**src/rtl/addsub_pipe.sv**
```systemverilog
// Pipelined two's-complement adder/subtractor, carry chain split into CHUNK-bit slices (one per stage).
// Latency: STAGES = WIDTH/CHUNK cycles from accept to out_valid when unstalled. Throughput is one beat per cycle.
// Backpressure: the whole pipe stalls when out_valid && !out_ready; in_ready = !out_valid || out_ready.
//
// Ports:
//   clk, rst_n            clock (rising edge), asynchronous active-low reset
//   in_valid/in_ready     operand handshake; a, b, sub sampled together on accept
//   out_valid/out_ready   result handshake; s, co, ofl, zero held while stalled
//   s                     result (a+b or a-b, mod 2^WIDTH)
//   co                    carry out of MSB (for sub: 1 = no borrow)
//   ofl                   signed overflow
//   zero                  s == 0, evaluated on the final (possibly clamped) s
// Build option: define ADDSUB_SAT_EN to clamp s to the signed extreme on overflow.
module addsub_pipe #(
    parameter int WIDTH = 32,
    parameter int CHUNK = 8
) (
    input  logic             clk,
    input  logic             rst_n,
    input  logic             in_valid,
    output logic             in_ready,
    input  logic [WIDTH-1:0] a,
    input  logic [WIDTH-1:0] b,
    input  logic             sub,
    output logic             out_valid,
    input  logic             out_ready,
    output logic [WIDTH-1:0] s,
    output logic             co,
    output logic             ofl,
    output logic             zero
);

    localparam int STAGES = WIDTH / CHUNK;
    localparam int LAST   = STAGES - 1;
    localparam int MSB    = WIDTH - 1;

`ifdef ADDSUB_SAT_EN
    localparam logic [WIDTH-1:0] SMAX = {1'b0, {(WIDTH-1){1'b1}}};
    localparam logic [WIDTH-1:0] SMIN = {1'b1, {(WIDTH-1){1'b0}}};
`endif

    // Pipeline registers; index k holds the state leaving stage k.
    // Every stage carries the full a/xb words: the not-yet-used high slices
    // form the skew path, and the MSBs feed the overflow check at the end.
    logic             r_v  [STAGES];
    logic [WIDTH-1:0] r_a  [STAGES];
    logic [WIDTH-1:0] r_xb [STAGES];
    logic [WIDTH-1:0] r_s  [STAGES];
    logic             r_c  [STAGES];
    logic             r_ofl;
    logic             r_zero;

    // Operands presented to stage k (stage 0 sees the input port).
    logic             op_v  [STAGES];
    logic [WIDTH-1:0] op_a  [STAGES];
    logic [WIDTH-1:0] op_xb [STAGES];
    logic [WIDTH-1:0] op_s  [STAGES];
    logic             op_c  [STAGES];

    logic [WIDTH-1:0] nx_s  [STAGES];
    logic             nx_c  [STAGES];
    logic [CHUNK:0]   slice_sum;
    logic [WIDTH-1:0] fin_s;
    logic             fin_ofl;
    logic             advance;

    assign out_valid = r_v[LAST];
    assign advance   = !out_valid || out_ready;
    assign in_ready  = advance;

    assign s    = r_s[LAST];
    assign co   = r_c[LAST];
    assign ofl  = r_ofl;
    assign zero = r_zero;

    always_comb begin
        // Subtraction is a + ~b + 1: invert b here, inject the +1 as the stage-0 carry.
        op_v[0]  = in_valid;
        op_a[0]  = a;
        op_xb[0] = b ^ {WIDTH{sub}};
        op_s[0]  = '0;
        op_c[0]  = sub;
        for (int k = 1; k < STAGES; k++) begin
            op_v[k]  = r_v[k-1];
            op_a[k]  = r_a[k-1];
            op_xb[k] = r_xb[k-1];
            op_s[k]  = r_s[k-1];
            op_c[k]  = r_c[k-1];
        end

        slice_sum = '0;
        for (int k = 0; k < STAGES; k++) begin
            slice_sum = {1'b0, op_a[k][k*CHUNK +: CHUNK]}
                      + {1'b0, op_xb[k][k*CHUNK +: CHUNK]}
                      + {{CHUNK{1'b0}}, op_c[k]};
            // Lower slices already resolved pass through; only slice k is written.
            nx_s[k]                    = op_s[k];
            nx_s[k][k*CHUNK +: CHUNK]  = slice_sum[CHUNK-1:0];
            nx_c[k]                    = slice_sum[CHUNK];
        end

        // Overflow: operands share a sign and the result sign differs from it.
        fin_ofl = (op_a[LAST][MSB] == op_xb[LAST][MSB]) && (nx_s[LAST][MSB] != op_a[LAST][MSB]);
        fin_s   = nx_s[LAST];
`ifdef ADDSUB_SAT_EN
        // On overflow the true result has a's sign, so clamp toward that extreme.
        if (fin_ofl) begin
            fin_s = op_a[LAST][MSB] ? SMIN : SMAX;
        end
`endif
    end

    always_ff @(posedge clk or negedge rst_n) begin
        if (!rst_n) begin
            for (int k = 0; k < STAGES; k++) begin
                r_v[k]  <= 1'b0;
                r_a[k]  <= '0;
                r_xb[k] <= '0;
                r_s[k]  <= '0;
                r_c[k]  <= 1'b0;
            end
            r_ofl  <= 1'b0;
            r_zero <= 1'b0;
        end else if (advance) begin
            // Bubbles shift exactly like data; only the valid bit marks them.
            for (int k = 0; k < LAST; k++) begin
                r_v[k]  <= op_v[k];
                r_a[k]  <= op_a[k];
                r_xb[k] <= op_xb[k];
                r_s[k]  <= nx_s[k];
                r_c[k]  <= nx_c[k];
            end
            r_v[LAST]  <= op_v[LAST];
            r_a[LAST]  <= op_a[LAST];
            r_xb[LAST] <= op_xb[LAST];
            r_s[LAST]  <= fin_s;
            r_c[LAST]  <= nx_c[LAST];
            r_ofl      <= fin_ofl;
            r_zero     <= (fin_s == '0);
        end
    end

endmodule

```
**config.mk**
```make
export PLATFORM = ihp-sg13g2
export DESIGN_NAME = addsub_pipe
export DESIGN_NICKNAME = d
export VERILOG_FILES = /design/src/rtl/addsub_pipe.sv
export SDC_FILE = /design/constraint.sdc
export NUM_CORES = 1
export LEC_CHECK = 0
export BUFFER_PORTS_ARGS = -buffer_cell sg13g2_buf_2
export CAP_MARGIN = 10
export CORE_MARGIN = 22
export CORE_UTILIZATION = 30
export CTS_BUF_LIST = sg13g2_buf_8
export DETAILED_ROUTE_END_ITERATION = 7
export SYNTH_ARGS = -nofsm -noshare
export SYNTH_HDL_FRONTEND = slang
export SYNTH_SLANG_ARGS = --single-unit
```
**constraint.sdc**
```tcl
create_clock -name clk -period 2.3 [get_ports clk]
set_input_delay 0.345 -clock clk [delete_from_list [all_inputs] [get_ports clk]]
set_output_delay 0.345 -clock clk [all_outputs]
set_load 0.01 [all_outputs]
```
# Yosys cells after proc, flatten, opt, wreduce, memory -nomap -nowiden
# Index checks and enable logic that the tools add are counted.
# op_classes
n_bitwise	1
n_reduce_logical	4
add_sub_neg	8
n_eq_ne	2
# op_table
operator	count
$add 8x8->9	4
$add 9x1->9	4
$logic_not 32->1	1
$xor 32x32->32	1
$eq 1x1->1	1
$logic_and 1x1->1	1
$logic_not 1->1	1
$logic_or 1x1->1	1
$ne 1x1->1	1
# totals
ff_bits	282
input_bits	69
word_cells	35
output_inout_bits	37

# Longest topological paths before layout
# Gate-level depths: netlist (run 1).
# logic_depth
ltp_word	4
ltp_mapped	10
mapped_depth_nobuf	8

# Worst setup path before layout (run 1)
# No wires, ideal clock.
# synth_timing
path_type	input port to flip-flop
start	input b[0]
end	register r_s, in the netlist nx_s[70]
path_stages	9
arrival_ns	1.354
path_buffers	1
t_required_ns	2.171
setup_ns	0.129
slack_ns	0.817
cell_sequence	buf_8 > a21o_1 > a21oi_1 > nor3_2 > o21ai_1 > or3_1 > a221oi_1 > a21o_1 > a22oi_1
# synth_between
elab_chain_len	3
# synth_lines
item	line	rtl
from (decl)	23	input logic [WIDTH-1:0] b,
$xor 32x32->32	80	op_xb[0] = b ^ {WIDTH{sub}};
$add 8x8->9	94	+ {1'b0, op_xb[k][k*CHUNK +: CHUNK]}
$add 9x1->9	95	+ {{CHUNK{1'b0}}, op_c[k]};
to (signal, indexed assignment)	130	r_s[k] <= nx_s[k];
to (signal, indexed assignment)	136	r_s[LAST] <= fin_s;
to (decl)	48	logic [WIDTH-1:0] r_s [STAGES];
# Every way passes these cells.
# A chain may end at the register's enable or synchronous reset.

# Worst setup path in the final report (run 1)
# layout_timing
start	register r_v, in the netlist out_valid
end	output in_ready
# layout_between
elab_chain_len	2
# layout_lines
item	line	rtl
from (decl)	45	logic r_v [STAGES];
from (signal, indexed assignment)	127	r_v[k] <= op_v[k];
from (signal, indexed assignment)	133	r_v[LAST] <= op_v[LAST];
$logic_not 1->1	68	assign advance = !out_valid || out_ready;
$logic_or 1x1->1	68	
to (decl)	21	output logic in_ready,
# Every way passes these cells.

==> results of run 1 <==
[power by group]
group / total (uW) / switching [uW] / internal [uW]
Combinational: 3080 / 1450 / 1620
Clock: 2500 / 926 / 1570
Sequential: 6980 / 678 / 6310
[cell type report]
type	instances	area, um2
Inverter	21	116
Multi-Input combinational cell	574	6690
Sequential cell	186	9110
Clock buffer	49	1160
Timing Repair Buffer	190	1570
Fill cell	3408	35100
Clock inverter	6	32.7
[metrics by stage]
stage                     hold slack [ns]  instance area (um2)  setup WS, ns
final                               0.203                18700         0.591
after global routing                0.182                18700         0.346
after CTS                           0.178                18700         0.491
after detailed placement            0.278                17500         0.464
after global placement              0.274                17500         0.488
after floorplan                     0.262                16400         0.817
[cell families after synthesis]
group / after synthesis / synth area share, %
AOI/OAI and AO/OA: 167 / 9.76
xor gates and xnor gates: 92 / 8.15
buffers and inverters: 74 / 3.61
DFF: 186 / 55.6
muxes: 114 / 12.8
and+or+nand+nor: 201 / 10.1
[registers in the layout, summed over array words and instances (netlist names)]
register,cells
op_a,48
ofl,1
co,1
nx_s,24
s,32
zero,1
op_v,3
op_xb,48
op_c,3
fin_s,24
out_valid,1
[final timing paths]
| check | from | end | slack (ns) | depth (start not counted) |
|---|---|---|---|---|
| max reg2reg | out_valid$_DFFE_PN0P_ | s[24]$_DFFE_PN0P_ | 0.77 | 7 |
| max in group asynchronous | rst_n | s[12]$_DFFE_PN0P_ | 1.24 | 4 |
| min reg2reg | op_xb[93]$_DFFE_PN0P_ | op_xb[93]$_DFFE_PN0P_ | 0.28 | 2 |
| min in group asynchronous | rst_n | op_a[89]$_DFFE_PN0P_ | 0.42 | 2 |
| max | out_valid$_DFFE_PN0P_ | in_ready | 0.59 | 5 |
| min | a[12] | op_a[76]$_DFFE_PN0P_ | 0.20 | 3 |
[layout by cell type, fill, tap and decap left out, drive strengths merged]
cell	instances
or3	2
nor2b	6
and3	3
inv	27
nand3b	2
nor2	37
and2	8
dfrbpq	186
a221oi	4
xnor2	71
or2	5
nor3	16
o21ai	96
nand2	86
nand3	14
nor4	7
nand4	4
xor2	21
a21o	13
mux2	113
a21oi	46
buf	239
a22oi	8
nand2b	11
mux4	1
[routing by layer]
| layer | vias up | share of wire [%] | GRT usage (%) | routed length, um |
|---|---|---|---|---|
| Metal1 | 3387 | - | - | - |
| Metal2 | 2728 | 52 | 11.7 | 15200 |
| Metal3 | 53 | 47 | 8.61 | 13600 |
| Metal4 | 0 | 0.69 | 0 | 199 |
| Metal5 | - | 0 | 0 | 0 |
[cell usage after synthesis, types with 6 or more instances]
cell type	number	area [um2]
xor2_1	21	305
and2_1	8	72.6
nor2b_1	6	54.4
a22oi_1	8	86.8
xnor2_1	71	1030
nand3_1	14	127
nand2_1	86	624
nand2b_1	11	99.8
nor3_1	15	136
inv_1	20	109
nor2_1	37	269
buf_1	42	305
dfrbpq_1	186	9110
a21o_1	12	152
o21ai_1	96	871
nor4_1	6	65.3
a21oi_1	46	417
mux2_1	112	2030
[worst register-to-register path: stages, from the launching register on]
cell	delay, ns
dfrbpq_1	0.18
nor2b_1	0.27
buf_1	0.25
buf_1	0.22
buf_1	0.19
buf_1	0.17
nand2_1	0.09
o21ai_1	0.04
==> impl_results.md, run 1 <==
* Status: finished, violations left
* Violated checks: fanout limit
* Max Clock Freq at 585 MHz
* Via density at 6.01
* # Taps at 0
* Overall die width at 278 um
* Average wire per standard cell at 28.2 um
* P_leak at 2.30 uW
* Fin crit period at 1.71 ns
* Rows at 61
* Max-cap violations at 0
* Clock slew at reported path FFs at 0.03 ns
* Antenna cells at 0
* Layout cell share with drive strength beyond 1 at 15.8%
* Final #Nets at 1091
* Global-route wire length before repair at 45200 um
* Yosys reg bits at 186
* Total GRT Usage at 5.00%
* Setup_tns at 0 ns
* Io pins at 106
* Max-fanout violation count at 1
* Initial Util at 30.5%
* CTS Buffer Depth at 3
* Final WL at 29000 um
* Drt pass-1 iters at 4
* Endpoints failing hold at 0
* Initial antenna violation count at 0
* Unrepaired setup endpoints after global routing: false
* Number of global-route vias before repair at 6644
* Tcrit/Tclk final at 74.3%
* Post-cts resize count at 0
* Crit path max fanout at 6
* Non-filler instance count after layout at 1026
* Critical Path, Cell by Cell: nor2b_1, inv_1, buf_2, buf_1, buf_2
* Clock latency on the worst-skew pair at 0.31 ns
* Buf/Inv on CP at 4
* Critical path endpoint category: output port
* Die Area at 77200 um2
* Worst Setup Path Type: flip-flop to output port
* WP data arrival at 1.36 ns
* P&R area growth vs syn at 14.0%
* GR Overflow Total at 0
* Post-Place Cells at 971
* Syn Nets at 903
* Max incr delay on CP at 0.27 ns
* Primary FF master, synth: dfrbpq_1
* CP required at 1.96 ns
* Worst slew pin tran at 0.310 ns
* CP Launch Type: flip-flop
* Ys Warns at 1
* Routed via count at 6168
* # port buffers at 105
* Relative slew slack at 87.6%
* Post-DP HPWL at 22700 um
* Core footprint at 53800 um2
* Slowest cell on crit path: nor2b_1
* CTS root buf: buf_8
* Setup violators final at 0
* Die Ht at 278 um
* Final Wtd Congestion at 0.517
* Fin. max-slew vios at 0
* Setup Fix Bufs, Post-CTS at 0
* Maximum level of the CTS H-tree at 5
* Clock buffer count from CTS at 49
* Synthesized area at 16400 um2
* CTS tree: built
* Residual DRC at 0
* Delay-heaviest family, CP: buffers and inverters
* Cell variety after synth at 33
* Sequential cell area fraction in the yosys report at 55.6%
* PwrDens at 672 nW/um2
* Largest net degree at the start of global routing at 17
* Post-route ant nets at 0
* Clock skew at 0.00660 ns
* Tot Pwr at 12600 uW
* Starting DRT DRC Count at 191
* Cells after Synth at 834
* Final Core Density at 34.7%
* Mean Syn Cell Area at 19.7 um2
* CTS Sinks at 186
* Max VDD drop at 0.0190 V
* CP most frequent cell: buf_2
* Hold_buf cts at 0
* Worst Hold Class: primary input to flip-flop
Note: power is estimated with default switching activity, not from simulation.
==> inputs of run 2 (changes only) <==
- clock period: 2.3 -> 1.5 ns (I/O delays scaled with it)
==> run 2 against run 1 <==
Critical path type is now flip-flop to flip-flop. Via count is 1.8% higher. Worst hold slack worse by 0.11 ns. The run still ends with fanout limit unresolved. Total power is 55% higher. Setup slack worse by 0.49 ns. Sequential cell count stayed put. Sequential power is 53% higher. Final cell count is 3.3% higher. Combinational power is 61% higher.
==> impl_results.md, run 2 (synthesis results as in run 1) <==
* Global-route wire length before repair at 46200 um (+2.2%)
* Worst reg2reg path startpoint: op_xb[24]$_DFFE_PN0P_
* Tcrit/Tclk final at 93.1%
* P_leak at 2.29 uW (-0.60%)
* Worst setup path end: zero$_DFFE_PN0P_
* Worst Setup Path Type: flip-flop to flip-flop
* Hold WS at 0.0901 ns (-0.113 ns)
* Clock buffer count from CTS at 49 (unchanged)
* Drt pass-1 iters at 4 (unchanged)
* # port buffers at 105 (unchanged)
* Unrepaired setup endpoints after global routing: true
* Clock power share at 19.7% (-0.2 points)
* Reg power frac at 54.9% (-0.7 points)
* Final WL at 29400 um (+1.4%)
* PwrDens at 1020 nW/um2 (+52%)
* Tot Pwr at 19500 uW (+55%)
* Crit path max fanout at 4 (-2)
* GR Overflow Total at 0 (unchanged)
* Overall die width at 278 um (unchanged)
* Metal3 Routed Length at 13900 um (+1.9%)
* Core footprint at 53800 um2 (unchanged)
* Fin. max-slew vios at 0 (unchanged)
* Metal4 wire length at 95 um (-52%)
* P&R area growth vs syn at 16.2%
* Max-cap violations at 0 (unchanged)
* Delay-heaviest family, CP: compound AO/OA/AOI/OAI gates
* Starting DRT DRC Count at 183 (-4.2%)
* Crit. path cell count at 9 (+4)
* Post-route ant nets at 0 (unchanged)
* Commonest non-fill, non-tap cell in the layout: dfrbpq_1
* CP Launch Type: flip-flop
* Maximum level of the CTS H-tree at 5 (unchanged)
* Internal power at 14700 uW (+55%)
* CTS Sinks at 186 (unchanged)
* R2R Setup Slk at 0.10 ns (-0.67 ns)
* Layout cell share with drive strength beyond 1 at 17.6% (+1.9 points)
* Clock slew at reported path FFs at 0.03 ns (about the same)
* Post-DP HPWL at 23200 um (+2.5%)
* Max-fanout violation count at 1 (unchanged)
* Average wire per standard cell at 27.7 um (-1.8%)
* Via density at 5.92 (-1.5%)
* Violated checks: fanout limit
* Relative slew slack at 88.5% (+0.83 points)
* Switching share of power at 24.5% (+0.11 points)
* Most frequent cells in the layout: dfrbpq_1 (184), buf_2 (125), mux2_1 (112)
* Residual DRC at 0 (unchanged)
* Rows at 61 (unchanged)
* WP data arrival at 1.57 ns (+0.21 ns)
* CP most frequent cell: o21ai_1
* Total GRT Usage at 5.10% (+0.11 points)
* Max Clock Freq at 716 MHz
* Io pins at 106 (unchanged)
* Endpoints failing hold at 0 (unchanged)
* Die Ht at 278 um (unchanged)
* Fin crit period at 1.40 ns
* Status: finished, violations left
* Worst slew pin tran at 0.289 ns (-0.0208 ns)
* Metal2 wire length at 15400 um (+1.7%)
* Setup violators final at 0 (unchanged)
* Worst Setup SP: op_xb[24]$_DFFE_PN0P_
* Max VDD drop at 0.0220 V (+16%)
* Worst Hold Class: primary input to flip-flop
* Antenna cells at 0 (unchanged)
* Max incr delay on CP at 0.20 ns (-0.07 ns)
* Sw Pwr at 4760 uW (+56%)
* # Taps at 0 (unchanged)
* Critical Path, Cell by Cell: o21ai_1, a21o_2, o21ai_1, a221oi_1, buf_2, xnor2_1, a221oi_1, nand2b_1, o21ai_1
* Clock latency on the worst-skew pair at 0.30 ns (about the same)
* Slowest cell on crit path: dfrbpq_2
* CTS tree: built
* Initial antenna violation count at 0 (unchanged)
* Reg2Reg Depth at 9 (+2)
* Initial Util at 30.5% (unchanged)
* CTS Buffer Depth at 3 (unchanged)
* Die Area at 77200 um2 (unchanged)
* Critical path endpoint category: flip-flop
* Final Wtd Congestion at 0.518 (+0.14%)
* Buf/Inv on CP at 1 (-3)
* Number of global-route vias before repair at 6881 (+3.6%)
* Clock skew at 0.00526 ns (-0.00134 ns)
* Hold_buf cts at 0 (unchanged)
* R2r endpoint: zero$_DFFE_PN0P_
* Largest net degree at the start of global routing at 17 (unchanged)
* Fillers at 3384 (-0.70%)
* CTS root buf: buf_8
* Final #Nets at 1125 (+3.1%)
* Routed via count at 6276 (+1.8%)
* Combinational share of power at 25.5% (+1.0 points)
* CP required at 1.67 ns (-0.29 ns)
## run 2: changes by cell type in the layout (fill, tap and decap cells not counted), sizes merged
cell  previous run  this run
buf            239       273
## run 2: how the worst min path moves through the flow
stage | slack, ns | cells past startpoint | start | end
6_report | 0.09 | 3 | a[10] | op_a[74]$_DFFE_PN0P_
5_1_grt | 0.06 | 3 | a[10] | op_a[74]$_DFFE_PN0P_
4_1_cts | 0.06 | 3 | a[10] | op_a[74]$_DFFE_PN0P_
3_5_place_dp | 0.28 | 2 | s[25]$_DFFE_PN0P_ | s[25]$_DFFE_PN0P_
3_3_place_gp | 0.27 | 2 | op_xb[91]$_DFFE_PN0P_ | op_xb[91]$_DFFE_PN0P_
2_1_floorplan | 0.26 | 2 | op_xb[95]$_DFFE_PN0P_ | op_xb[95]$_DFFE_PN0P_
## run 2: layer usage
layer   GRT usage (%)  part of all wire (%)  vias to the layer above
Metal3           8.79                    47                       35
Metal4              0                  0.32                        0
Metal5              0                     0                        -
Metal1              -                     -                     3463
Metal2           11.9                    52                     2778
## run 2: repair_timing
| action | 4_1_cts | 5_1_grt |
|---|---|---|
| pin swaps | 1 | 5 |
| cloned | 0 | 0 |
| hold endpoints to repair | 0 | 0 |
| setup buffers | 1 | 2 |
| setup endpoints to repair | 2 | 4 |
| resized for setup | 0 | 3 |
## run 2: per-stage QoR
stage	util, %	std cells	worst slack (ns)	setup TNS (ns)	instance area [um2]
floorplan	-	834	0.137	0	16400
detailed placement	33.2	1002	-0.0177	-0.0187	17800
CTS	35.4	1058	0.0617	0	19000
global route	35.4	1060	-0.00963	-0.0110	19100
finish	35.4	1060	0.104	0	19100
global placement	33.2	1002	0.0209	0	17800
## run 2: area by class of cell
cell class	instances	area, um2	share of cell area (%)
multi-input cells	574	6700	35.1
clock buffers	49	1160	6.07
clock inverters	6	32.7	0.171
repair buffers	224	1940	10.2
flip-flops and latches	186	9120	47.8
inverters	21	116	0.609
## run 2: power by group through the flow
stage	logic, uW	registers (uW)	clock network (uW)
final	4960	10700	3820
after global routing	5560	10900	4110
after CTS	5020	10700	3900
after detailed placement	4990	10800	0
after global placement	4900	10700	0
after floorplan	3620	10400	0
## run 2: tightest hold or removal path, cell delays in order
cell,delay [ns]
buf_2,0.06
nand2_1,0.03
o21ai_1,0.04
